**src/rtl/load_store_unit_pkg.sv**
```systemverilog
// Shared definitions for the data-memory load/store unit: funct3 codes,
// FSM state encoding, byte-write masks and the access legality check.
package load_store_unit_pkg;

  localparam logic [2:0] F3_B  = 3'b000;
  localparam logic [2:0] F3_H  = 3'b001;
  localparam logic [2:0] F3_W  = 3'b010;
  localparam logic [2:0] F3_BU = 3'b100;
  localparam logic [2:0] F3_HU = 3'b101;

  localparam logic [3:0] WEN_NONE = 4'b0000;
  localparam logic [3:0] WEN_B0   = 4'b0001;
  localparam logic [3:0] WEN_B2   = 4'b0100;
  localparam logic [3:0] WEN_B3   = 4'b1000;
  localparam logic [3:0] WEN_LO   = 4'b0011;
  localparam logic [3:0] WEN_HI   = 4'b1100;
  localparam logic [3:0] WEN_ALL  = 4'b1111;

  typedef enum logic [2:0] {
    ST_IDLE    = 3'd0,
    ST_ACCESS  = 3'd1,
    ST_WR_HI   = 3'd2,
    ST_RD_WAIT = 3'd3,
    ST_RESP    = 3'd4
  } lsu_state_e;

  // Unsigned widths exist only for loads; halfwords need even, words 4-byte alignment.
  function automatic logic access_ok(input logic we, input logic [2:0] f3, input logic [1:0] off);
    logic legal;
    logic aligned;
    case (f3)
      F3_B:    begin legal = 1'b1; aligned = 1'b1;          end
      F3_H:    begin legal = 1'b1; aligned = ~off[0];       end
      F3_W:    begin legal = 1'b1; aligned = (off == 2'b00); end
      F3_BU:   begin legal = ~we;  aligned = 1'b1;          end
      F3_HU:   begin legal = ~we;  aligned = ~off[0];       end
      default: begin legal = 1'b0; aligned = 1'b1;          end
    endcase
    return legal & aligned;
  endfunction

endpackage

```
**src/rtl/load_store_unit_load_extend.sv**
```systemverilog
// Combinational load-data path: picks the addressed byte/half lane from the
// memory word and sign- or zero-extends it according to funct3.
module load_extend
  import load_store_unit_pkg::*;
#(
  parameter int WORD_W = 32
) (
  input  logic [WORD_W-1:0] i_mem_rd,
  input  logic [1:0]        i_off,
  input  logic [2:0]        i_funct3,
  output logic [WORD_W-1:0] o_data
);

  logic [7:0]  w_byte;
  logic [15:0] w_half;

  // Lane select followed by extension.
  always_comb begin
    case (i_off)
      2'b00:   w_byte = i_mem_rd[7:0];
      2'b01:   w_byte = i_mem_rd[15:8];
      2'b10:   w_byte = i_mem_rd[23:16];
      2'b11:   w_byte = i_mem_rd[31:24];
      default: w_byte = i_mem_rd[7:0];
    endcase
    if (i_off[1]) begin
      w_half = i_mem_rd[31:16];
    end else begin
      w_half = i_mem_rd[15:0];
    end
    case (i_funct3)
      F3_B:    o_data = {{(WORD_W-8){w_byte[7]}}, w_byte};
      F3_H:    o_data = {{(WORD_W-16){w_half[15]}}, w_half};
      F3_BU:   o_data = {{(WORD_W-8){1'b0}}, w_byte};
      F3_HU:   o_data = {{(WORD_W-16){1'b0}}, w_half};
      default: o_data = i_mem_rd;
    endcase
  end

endmodule

```
**src/rtl/load_store_unit.sv**
```systemverilog
// Data-memory initiator: converts core load/store requests into word-addressed
// accesses with byte masks, with a req/busy/done handshake toward the core.
module load_store_unit
  import load_store_unit_pkg::*;
#(
  parameter int WORD_W           = 32,
  parameter bit SPLIT_UPPER_HALF = 1'b1
) (
  input  logic              i_clk,
  input  logic              i_rstn,
  input  logic              i_req,
  input  logic              i_we,
  input  logic [2:0]        i_funct3,
  input  logic [WORD_W-1:0] i_addr,
  input  logic [WORD_W-1:0] i_wdata,
  output logic              o_busy,
  output logic              o_done,
  output logic              o_err,
  output logic [WORD_W-1:0] o_rdata,
  output logic [WORD_W-1:0] o_mem_addr,
  output logic [WORD_W-1:0] o_mem_wd,
  output logic [3:0]        o_mem_wen,
  output logic              o_mem_ren,
  input  logic [WORD_W-1:0] i_mem_rd
);

  lsu_state_e        r_state;
  logic              r_we;
  logic              r_split;
  logic [2:0]        r_funct3;
  logic [1:0]        r_off;
  logic              r_done;
  logic              r_err;
  logic [WORD_W-1:0] r_rdata;
  logic [WORD_W-1:0] r_mem_addr;
  logic [WORD_W-1:0] r_mem_wd;
  logic [3:0]        r_mem_wen;
  logic              r_mem_ren;

  logic              w_ok;
  logic              w_split;
  logic [3:0]        w_wen;
  logic [WORD_W-1:0] w_wd;
  logic [WORD_W-1:0] w_load_data;

  assign w_ok = access_ok(i_we, i_funct3, i_addr[1:0]);

  // Store mask and lane replication; only consulted for legal stores.
  always_comb begin
    w_wen   = WEN_NONE;
    w_wd    = i_wdata;
    w_split = 1'b0;
    case (i_funct3)
      F3_B: begin
        w_wen = WEN_B0 << i_addr[1:0];
        w_wd  = {4{i_wdata[7:0]}};
      end
      F3_H: begin
        w_wd = {2{i_wdata[15:0]}};
        if (!i_addr[1]) begin
          w_wen = WEN_LO;
        end else if (SPLIT_UPPER_HALF) begin
          w_wen   = WEN_B2;
          w_split = 1'b1;
        end else begin
          w_wen = WEN_HI;
        end
      end
      F3_W:    w_wen = WEN_ALL;
      default: w_wen = WEN_NONE;
    endcase
  end

  load_extend #(.WORD_W(WORD_W)) u_load_extend (
    .i_mem_rd (i_mem_rd),
    .i_off    (r_off),
    .i_funct3 (r_funct3),
    .o_data   (w_load_data)
  );

  // Control FSM with all core- and memory-facing outputs registered.
  always_ff @(posedge i_clk or negedge i_rstn) begin
    if (!i_rstn) begin
      r_state    <= ST_IDLE;
      r_we       <= 1'b0;
      r_split    <= 1'b0;
      r_funct3   <= 3'b000;
      r_off      <= 2'b00;
      r_done     <= 1'b0;
      r_err      <= 1'b0;
      r_rdata    <= '0;
      r_mem_addr <= '0;
      r_mem_wd   <= '0;
      r_mem_wen  <= WEN_NONE;
      r_mem_ren  <= 1'b0;
    end else begin
      case (r_state)
        ST_IDLE: begin
          if (i_req) begin
            r_we     <= i_we;
            r_funct3 <= i_funct3;
            r_off    <= i_addr[1:0];
            if (w_ok) begin
              r_state    <= ST_ACCESS;
              r_mem_addr <= {i_addr[WORD_W-1:2], 2'b00};
              if (i_we) begin
                r_mem_wen <= w_wen;
                r_mem_wd  <= w_wd;
                r_split   <= w_split;
              end else begin
                r_mem_ren <= 1'b1;
                r_split   <= 1'b0;
              end
            end else begin
              r_state <= ST_RESP;
              r_done  <= 1'b1;
              r_err   <= 1'b1;
            end
          end
        end
        ST_ACCESS: begin
          if (!r_we) begin
            r_mem_ren <= 1'b0;
            r_state   <= ST_RD_WAIT;
          end else if (r_split) begin
            r_mem_wen <= WEN_B3;
            r_state   <= ST_WR_HI;
          end else begin
            r_mem_wen <= WEN_NONE;
            r_done    <= 1'b1;
            r_state   <= ST_RESP;
          end
        end
        ST_WR_HI: begin
          r_mem_wen <= WEN_NONE;
          r_done    <= 1'b1;
          r_state   <= ST_RESP;
        end
        ST_RD_WAIT: begin
          r_rdata <= w_load_data;
          r_done  <= 1'b1;
          r_state <= ST_RESP;
        end
        ST_RESP: begin
          r_done  <= 1'b0;
          r_err   <= 1'b0;
          r_state <= ST_IDLE;
        end
        default: begin
          r_mem_wen <= WEN_NONE;
          r_mem_ren <= 1'b0;
          r_done    <= 1'b0;
          r_err     <= 1'b0;
          r_state   <= ST_IDLE;
        end
      endcase
    end
  end

  assign o_busy     = (r_state != ST_IDLE);
  assign o_done     = r_done;
  assign o_err      = r_err;
  assign o_rdata    = r_rdata;
  assign o_mem_addr = r_mem_addr;
  assign o_mem_wd   = r_mem_wd;
  assign o_mem_wen  = r_mem_wen;
  assign o_mem_ren  = r_mem_ren;

endmodule

```
**config.mk**
```make
export PLATFORM = ihp-sg13g2
export DESIGN_NAME = load_store_unit
export DESIGN_NICKNAME = d
export VERILOG_FILES = /design/src/rtl/load_store_unit_pkg.sv /design/src/rtl/load_store_unit_load_extend.sv /design/src/rtl/load_store_unit.sv
export SDC_FILE = /design/constraint.sdc
export NUM_CORES = 1
export LEC_CHECK = 0
export BUFFER_PORTS_ARGS = -buffer_cell sg13g2_buf_2
export CAP_MARGIN = 5
export CORE_MARGIN = 24
export CORE_UTILIZATION = 25
export DETAILED_ROUTE_END_ITERATION = 7
export REMOVE_ABC_BUFFERS = 1
export SYNTH_ARGS = -nofsm -noshare
export SYNTH_HDL_FRONTEND = slang
export SYNTH_SLANG_ARGS = --single-unit
```
**constraint.sdc**
```tcl
create_clock -name i_clk -period 2.1 [get_ports i_clk]
set_clock_uncertainty 0.05 [all_clocks]
set_input_delay 0.21 -clock i_clk [delete_from_list [all_inputs] [get_ports i_clk]]
set_output_delay 0.21 -clock i_clk [all_outputs]
set_load 0.005 [all_outputs]
```
# Yosys cells after proc, flatten, opt, wreduce, memory -nomap -nowiden
# Cells that the tools add are included.
# Widths: inputs -> output; s select.
# classes
n_eq_ne	22
reduce_logical	20
n_mux	33
n_bitwise	6
shifts	1
# op_table
operator	n
$pmux 32 s4	1
$pmux 32 s2	1
$pmux 8 s4	1
$pmux 4 s3	2
$mux 4	5
$mux 16	1
$ne 2x2->1 const B	8
$eq 3x3->1 const B	5
$mux 3	5
$mux 1	11
$reduce_and 5->1	2
$eq 3x1->1 const B	3
$eq 3x2->1 const B	3
$logic_not 3->1	3
$pmux 3 s3	1
$reduce_or 3->1	3
$reduce_and 4->1	2
$reduce_or 2->1	4
$pmux 1 s2	3
$pmux 1 s3	2
$reduce_and 3->1	2
$not 1->1	5
$eq 2x2->1 const B	2
$logic_not 2->1	2
5 further kinds	5
# totals
in_bits	103
output_inout_bits	104
register_bits	111
elab_cells	94

# Depth between registers and ports, before layout
# Gate-level depths: netlist (run 1).
# logic_depth
depth_word	7
mapped_depth	8
ltp_nobuf	4

# Modules after synthesis
# A second synthesis (run 1) with hierarchy kept.
# unflattened
hier_cells	463
area_unflattened_um2	10101.6
# modules_own_cells
mod	area_each_um2	seq_area_each_um2	n_inst	cells_each
load_store_unit	8872.3	5437.8	1	360
load_extend	1229.4	0.0	1	103

# Worst setup path after synthesis (run 1)
# Ideal clock, no wire load.
# synth_timing
kind	in2reg
start	input port i_funct3[0]
end	register r_mem_wd[24], in the netlist o_mem_wd[24]
t_arrival_ns	1.072
setup_time_ns	0.122
setup_slack_ns	0.856
required_time_ns	1.928
n_path_buf	2
cell_stages	6
path_cell_list	buf_8 -> a221oi_1 -> nor2_2 -> nor2_2 -> buf_8 -> mux2_1
# synth_via
elab_chain_len	5
elab_cells_between_ends	13
classes_between	4 x eq/ne; 3 x mux; 1 x bitwise; 5 x reduce/logical
# synth_lines
element	line_no	text
start: declaration	load_store_unit.sv:13	input logic [2:0] i_funct3,
$eq 3x1->1 (tied with other cells)	load_store_unit_pkg.sv:31, load_store_unit.sv:53	
$reduce_or 3->1 (no source line) or $reduce_or 2->1 (tied branches)	n/a	
$pmux 1 s2	load_store_unit_pkg.sv:31	case (f3)
$and 1x1->1	load_store_unit_pkg.sv:39	return legal & aligned;
$reduce_and 4->1 (no source line)	n/a	
end signal: assignment	load_store_unit.sv:108	r_mem_wd <= w_wd;
end: declaration	load_store_unit.sv:36	logic [WORD_W-1:0] r_mem_wd;
# Parallel ways exist; a longest one is shown, timed or not.
# A chain may end at the register's enable or synchronous reset.

# Worst setup path in the final report (run 1)
# layout_timing
start	register r_off[1]
end	register r_rdata[29], in the netlist o_rdata[29]
# layout_via
elab_chain_len	3
elab_cells_between_ends	7
classes_between	3 x eq/ne; 3 x mux; 1 x reduce/logical
# layout_lines
element	line_no	text
start: declaration	load_store_unit.sv:31	logic [1:0] r_off;
start signal: assignment	load_store_unit.sv:102	r_off <= i_addr[1:0];
$eq 2x2->1 (tied with other cells)	load_store_unit_load_extend.sv:19	case (i_off)
$pmux 8 s4	load_store_unit_load_extend.sv:19	
$pmux 32 s4 (*)	load_store_unit_load_extend.sv:31	case (i_funct3)
end signal: assignment	load_store_unit.sv:140	r_rdata <= w_load_data;
end: declaration	load_store_unit.sv:34	logic [WORD_W-1:0] r_rdata;
# Mark *: on every way between the ends. The rest lies on a longest branch, timed or not.

==> Flow_metrics.wiki, run 1 <==
{| class="wikitable"
! Metric !! Value
|-
| Result of the run || finished, violations left
|-
| Violated checks || fanout limit
|-
| PortBufs || around 200
|-
| Peak Freq || approximately 640 MHz
|-
| Via count of the first global-routing pass || ~4.7k
|-
| Pleak || around 1.7 uW
|-
| Count of warnings emitted by yosys || 1
|-
| Transition time at the pin with the least slew margin || 0.457 ns
|-
| Boundary pin count || between 200 and 250
|-
| Die width || ~250 um
|-
| CTS tree || done
|-
| Iteration count of the initial detailed-routing pass || 4
|-
| Aggregate negative setup slack || 0 ns
|-
| Clock input transition at the sequential cells of the worst setup and hold paths || 0.03 ns
|-
| Aggregate routed wire length || 25500 um
|-
| Wire length of the first global-routing pass || roughly 37000 um
|-
| Largest net degree at the start of global routing || 17
|-
| Maximum fanout encountered on the critical timing path || 7
|-
| Fraction of final layout cells with drive strength greater than 1 || between 30 and 40%
|-
| Count of antenna-violating nets left after detailed routing || 0
|-
| Yosys top cell area share || a little under three fifths
|-
| Detail Placement HPWL || 21100 um
|-
| Clock period minus worst slack || ~1.6 ns
|-
| Cell type with the largest total area after synthesis || sg13g2_dfrbpq_1
|-
| Vias per std cell || between 5 and 6
|-
| Path type of the worst setup path || register to register
|-
| Layout Area Growth over Synthesis || 31.1%
|-
| Share of synthesized area occupied by flip-flops and latches || 55.7%
|-
| Number of sinks on the clock net || between 100 and 150
|-
| CTS Hold Bufs || 0
|-
| Power per cell area || around 670 mW/mm^2
|-
| Gates resized, CTS repair || 0
|-
| Distinct cell type count after synthesis || 26
|-
| Maximum count of clock buffers along a single path || 2
|-
| Avg WL per Cell || ~35 um
|-
| Type of element capturing the critical path || register
|-
| Clock buffers created by TritonCTS || 17
|-
| Syn Std Cell Area || roughly 0.0098 mm^2
|-
| Die area || 0.0603 mm^2
|-
| Max-slew violation count || 0
|-
| Max-Slew Margin vs Limit || around 82%
|-
| Die height || ~250 um
|-
| Startpoint type of the worst setup path || register
|-
| Library cell used as clock root buffer || sg13g2_buf_8
|-
| Max VDD drop || about 8.8 mV
|-
| Ranking of synthesized cells by instance count || sg13g2_dfrbpq_1, sg13g2_mux2_1, sg13g2_nand3_1
|-
| Placeable core area || between 0.03 and 0.04 mm^2
|-
| Worst-Skew Late Latency || 0.30 ns
|-
| Metal4 wire len || approximately 160 um
|-
| Maximum capacitance violations || 0
|-
| Number of max-fanout violations in the final report || 1
|-
| Worst min-delay path category || input port to register
|-
| Final Core Density || approximately 34%
|-
| Tap cells || 0
|-
| Hold path cells || 2
|-
| Initial detailed-routing violation count || ~200
|-
| Count of vias placed by the detailed router || between 4k and 5k
|-
| Metal2 Routed Length || roughly 13000 um
|-
| Mean area per synthesized cell || between 20 and 25 um^2
|-
| Number of H-tree branching levels || 4
|-
| Effective utilization at floorplan || around a quarter
|-
| Endpoint arrival time on the critical path || 1.69 ns
|-
| GRT Overall Usage || around 5.5%
|-
| Fin nets || about 840
|-
| Endpoints failing hold || 0
|-
| Final period util || between 70% and 80%
|-
| Global route overflow || 0
|-
| Synth top area cells || sg13g2_dfrbpq_1, sg13g2_mux2_1, sg13g2_nand3_1
|-
| Antenna diode instance count || 0
|-
| Count leader, synth || sg13g2_dfrbpq_1
|-
| WP data required || ~2.2 ns
|-
| Post-CTS Setup Bufs || 0
|-
| Metal3 layer wire length in the routed design || between 10000 and 15000 um
|-
| Register bit count reported by yosys || between 100 and 150
|-
| Tightest hold margin || between 0.03 and 0.04 ns
|-
| Worst Reg2Reg Path Length in Cells || 6
|-
| Cells after synthesis || roughly 470
|-
| Dominant synthesized flop cell || sg13g2_dfrbpq_1
|-
| Gpl congestion || roughly 0.58
|-
| Final count of negative-setup-slack endpoints || 0
|-
| Initial antenna violation count || 0
|-
| Detailed-route DRC error count || 0
|-
| Uppermost layer routed || Metal4
|-
| RSZ-0062 raised after global routing || false
|-
| Cell row count || 51
|}
==> metal layers <==
metal | vias up | track usage (%)
Metal1 | 2266 | -
Metal2 | 1996 | 12.6
Metal3 | 32 | 9.64
Metal4 | 0 | 0
Metal5 | - | 0
==> layout by cell type (no fill, tap or decap) <==
| cell type | instances |
|---|---|
| sg13g2_nand2_1 | 21 |
| sg13g2_buf_8 | 1 |
| sg13g2_a221oi_1 | 2 |
| sg13g2_nand2b_1 | 5 |
| sg13g2_and2_1 | 2 |
| sg13g2_nor4_1 | 1 |
| sg13g2_nor2_1 | 14 |
| sg13g2_nor4_2 | 1 |
| sg13g2_nor2b_1 | 21 |
| sg13g2_tielo | 2 |
| sg13g2_dlygate4sd3_1 | 24 |
| sg13g2_or2_1 | 3 |
| sg13g2_o21ai_1 | 8 |
| sg13g2_mux2_1 | 110 |
| sg13g2_mux4_1 | 1 |
| sg13g2_a22oi_1 | 22 |
| sg13g2_buf_2 | 208 |
| sg13g2_dfrbpq_1 | 111 |
| sg13g2_nor3_1 | 12 |
| sg13g2_a21oi_1 | 23 |
| sg13g2_buf_16 | 16 |
| sg13g2_nand3_1 | 34 |
| sg13g2_nor2_2 | 3 |
| sg13g2_a21o_1 | 13 |
| sg13g2_inv_1 | 18 |
| sg13g2_buf_1 | 56 |
| sg13g2_nand3b_1 | 2 |
| sg13g2_nor3_2 | 1 |
==> final timing paths <==
| path | start | to | slack (ns) |
|---|---|---|---|
| max in group asynchronous | i_rstn | r_split$_DFFE_PN0P_ | 1.31 |
| min in group asynchronous | i_rstn | o_mem_addr[27]$_DFFE_PN0P_ | 0.25 |
| setup reg to reg | r_off[1]$_DFFE_PN0P_ | o_rdata[29]$_DFFE_PN0P_ | 0.54 |
| hold / removal | i_we | o_mem_ren$_DFFE_PN0P_ | 0.04 |
| setup / recovery | r_off[1]$_DFFE_PN0P_ | o_rdata[29]$_DFFE_PN0P_ | 0.54 |
| hold reg to reg | o_rdata[13]$_DFFE_PN0P_ | o_rdata[13]$_DFFE_PN0P_ | 0.25 |
==> worst max-delay path, cell delays in order (launching register included) <==
cell and delay [ns]:
sg13g2_dfrbpq_1 0.28, sg13g2_mux2_1 0.21, sg13g2_and2_1 0.08, sg13g2_o21ai_1 0.32, sg13g2_buf_1 0.21, sg13g2_buf_1 0.19, sg13g2_nand3_1 0.10
==> cell type report <==
cell class,instances,area (um^2)
fillers,2456,25200
flip-flops and latches,111,5440
clock buffers,17,749
inverters,17,92.5
multi-input cells,299,3810
tie cells,2,14.5
repair buffers,288,2690
clock inverters,1,5.44
==> state kept, by name, indices dropped and copies added (netlist names) <==
| register | cells |
|---|---|
| r_funct3 | 3 |
| r_state | 3 |
| o_done | 1 |
| o_mem_ren | 1 |
| r_we | 1 |
| r_off | 2 |
| r_split | 1 |
| o_err | 1 |
| o_mem_addr | 30 |
| o_rdata | 32 |
| o_mem_wd | 32 |
| o_mem_wen | 4 |
==> cells by family (layout without fill, tap and decap cells) <==
kind of cell / after synthesis / after routing / synth area share (%)
buffers and inverters: 55 / 323 / 5.17
flip-flops: 111 / 111 / 55.7
AND/OR/NAND/NOR: 120 / 120 / 10.9
AO/OA/AOI/OAI: 68 / 68 / 7.32
other: 1 / 2 / 0.0744
multiplexers: 111 / 111 / 20.8
==> stage by stage <==
stage               instance area [um^2]  setup WS (ns)  total power, uW  cells
floorplan                           9350          0.496             5570    429
global placement                   11600          0.437             6820    693
detailed placement                 11600          0.424             6840    693
CTS                                12400          0.517             8610    711
global route                       12800          0.361             9000    735
finish                             12800          0.542             8540    735
==> power breakdown <==
group          internal, uW  switching [uW]
combinational          1290             959
sequential             4180             366
clock                  1140             600
Power figures use the tool's default switching activity.
==> run 2, diff against run 1 <==
==> constraint.sdc (replaced) <==
create_clock -name i_clk -period 1.3 [get_ports i_clk]
set_clock_uncertainty 0.05 [all_clocks]
set_input_delay 0.13 -clock i_clk [delete_from_list [all_inputs] [get_ports i_clk]]
set_output_delay 0.13 -clock i_clk [all_outputs]
set_load 0.005 [all_outputs]
==> Flow_metrics.wiki, run 2 (synthesis gave the netlist of run 1 again) <==
{| class="wikitable"
! Metric !! Value
|-
| Transition time at the pin with the least slew margin || 0.244 ns (-0.213 ns)
|-
| Initial antenna violation count || 0 (unchanged)
|-
| Via count of the first global-routing pass || 5012 (+6.6%)
|-
| Power per cell area || 1030 mW/mm^2 (+54%)
|-
| Library cell used as clock root buffer || sg13g2_buf_8
|-
| Clock input transition at the sequential cells of the worst setup and hold paths || 0.03 ns (about the same)
|-
| Worst min-delay path category || input port to register
|-
| Clock period minus worst slack || ~1.2 ns
|-
| Metal2 Routed Length || 13400 um (+3.0%)
|-
| Startpoint type of the worst setup path || input port
|-
| Worst-Skew Late Latency || 0.29 ns (about the same)
|-
| Number of H-tree branching levels || 4 (unchanged)
|-
| Maximum count of clock buffers along a single path || 2 (unchanged)
|-
| Number of cells in the finished layout apart from fillers || 784 (+6.7%)
|-
| WP data required || 1.44 ns (-0.80 ns)
|-
| Boundary pin count || 207 (unchanged)
|-
| Avg WL per Cell || 33.7 um (-2.9%)
|-
| Placed cell count || 711 (+2.6%)
|-
| CTS tree || done
|-
| Fraction of final layout cells with drive strength greater than 1 || 32.3% (+0.98 points)
|-
| Violated checks || fanout limit
|-
| Antenna diode instance count || 0 (unchanged)
|-
| Max-slew violation count || 0 (unchanged)
|-
| RSZ-0062 raised after global routing || true
|-
| Max VDD drop || 23.1 mV (+160%)
|-
| Count of vias placed by the detailed router || 4478 (+4.3%)
|-
| GRT Overall Usage || 5.77% (+0.27 points)
|-
| Number of max-fanout violations in the final report || 1 (unchanged)
|-
| Final count of negative-setup-slack endpoints || 0 (unchanged)
|-
| Die width || 246 um (unchanged)
|-
| Largest net degree at the start of global routing || 17 (unchanged)
|-
| Register-to-register path setup slack || 0.10 ns (-0.44 ns)
|-
| Maximum capacitance violations || 0 (unchanged)
|-
| Final period util || between 90% and 100%
|-
| Count of antenna-violating nets left after detailed routing || 0 (unchanged)
|-
| Metal3 layer wire length in the routed design || 12600 um (+1.8%)
|-
| Iteration count of the initial detailed-routing pass || 4 (unchanged)
|-
| Cell row count || 51 (unchanged)
|-
| Tap cells || 0 (unchanged)
|-
| Worst setup timing slack at the placement stage || 0.0183 ns (-0.406 ns)
|-
| Multi-input gate area in the final layout || 0.00381 mm^2 (about the same)
|-
| Die area || 0.0603 mm^2 (unchanged)
|-
| Max-Slew Margin vs Limit || 90.3% (+8.5 points)
|-
| Fill cell instance count of the final layout || 2404 (-2.1%)
|-
| Result of the run || finished, violations left
|-
| Path type of the worst setup path || input port to register
|-
| Flip-flop and latch area || 0.00544 mm^2 (unchanged)
|-
| Aggregate negative setup slack || 0 ns (unchanged)
|-
| Peak Freq || 805 MHz
|-
| Setup ws final || 0.0580 ns (-0.484 ns)
|-
| Global route overflow || 0 (unchanged)
|-
| Effective utilization at floorplan || 25.7% (unchanged)
|-
| Placeable core area || 0.0380 mm^2 (unchanged)
|-
| Detailed-route DRC error count || 0 (unchanged)
|-
| Number of sinks on the clock net || 111 (unchanged)
|-
| Layout Area Growth over Synthesis || 40.1%
|-
| Type of element capturing the critical path || register
|-
| Wire length of the first global-routing pass || 38600 um (+5.6%)
|-
| Most frequent cells in the layout || sg13g2_buf_2, sg13g2_dfrbpq_1, sg13g2_mux2_1
|-
| Gpl congestion || 0.583 (+0.57%)
|-
| Uppermost layer routed || Metal4
|-
| Endpoint arrival time on the critical path || 1.38 ns (-0.31 ns)
|-
| Clock buffers created by TritonCTS || 17 (unchanged)
|-
| PortBufs || 204 (unchanged)
|-
| Endpoints failing hold || 0 (unchanged)
|-
| Pleak || 1.63 uW (-1.7%)
|-
| Initial detailed-routing violation count || 239 (+17%)
|-
| Fin nets || 888 (+5.8%)
|-
| Detail Placement HPWL || 21300 um (+1.1%)
|-
| Commonest non-fill, non-tap cell in the layout || sg13g2_buf_2
|-
| Die height || 246 um (unchanged)
|-
| Aggregate routed wire length || 26500 um (+3.6%)
|-
| Vias per std cell || 5.71 (-2.2%)
|-
| Maximum fanout encountered on the critical timing path || 8 (+1)
|-
| Metal4 wire len || 471 um (+190%)
|}
## run 2: final cells by class
class                      count  share of cell area [%]
tie                            2                   0.106
sequential                   111                    39.8
timing repair buffer         337                    26.0
clock inverter                 1                  0.0398
multi-input combinational    299                    27.9
inverter                      17                   0.677
clock buffer                  17                    5.48
## run 2: report_power, final
group,switching (uW),internal [uW]
sequential,573,6740
clock,997,1850
combinational,1620,2270
## run 2: final timing paths
kind | start | end | cells past startpoint
worst max-delay path | i_we | o_mem_addr[21]$_DFFE_PN0P_ | 8
worst min-delay path | i_mem_rd[24] | o_rdata[24]$_DFFE_PN0P_ | 3
worst max register to register | r_off[1]$_DFFE_PN0P_ | o_rdata[16]$_DFFE_PN0P_ | 6
worst min register to register | o_err$_DFFE_PN0P_ | o_err$_DFFE_PN0P_ | 2
max in group asynchronous | i_rstn | o_mem_wd[27]$_DFFE_PN0P_ | 3
min in group asynchronous | i_rstn | o_rdata[30]$_DFFE_PN0P_ | 2
## run 2: repair_timing
| item | 4_1_cts | 5_1_grt |
|---|---|---|
| setup endpoints to repair | 0 | 23 |
| resized for setup | 0 | 2 |
| hold endpoints to repair | 53 | 1 |
| hold buffers | 53 | 1 |
| setup buffers | 0 | 1 |
## run 2: metrics by stage
step | utilization (%) | instance area [um^2] | hold WS (ns) | total power, uW
after floorplan | - | 9350 | 0.162 | 8990
final | 35.9 | 13700 | 0.0186 | 14100
after global routing | 35.9 | 13700 | 0.00333 | 14800
after global placement | 31.6 | 12000 | 0.237 | 11200
after detailed placement | 31.6 | 12000 | 0.235 | 11200
after CTS | 35.9 | 13600 | 0.00135 | 14200
## run 2: critical path, stage by stage
cell and delay (ns):
sg13g2_dlygate4sd3_1 0.36, sg13g2_buf_2 0.10, sg13g2_a221oi_1 0.19, sg13g2_nor2_2 0.10, sg13g2_nor2_2 0.09, sg13g2_buf_8 0.10, sg13g2_buf_4 0.13, sg13g2_mux2_1 0.18
## run 2: routing by layer
metal	GRT usage [%]	up-vias
Metal5	0	-
Metal1	-	2361
Metal2	13.3	2066
Metal4	0.135	0
Metal3	9.95	51
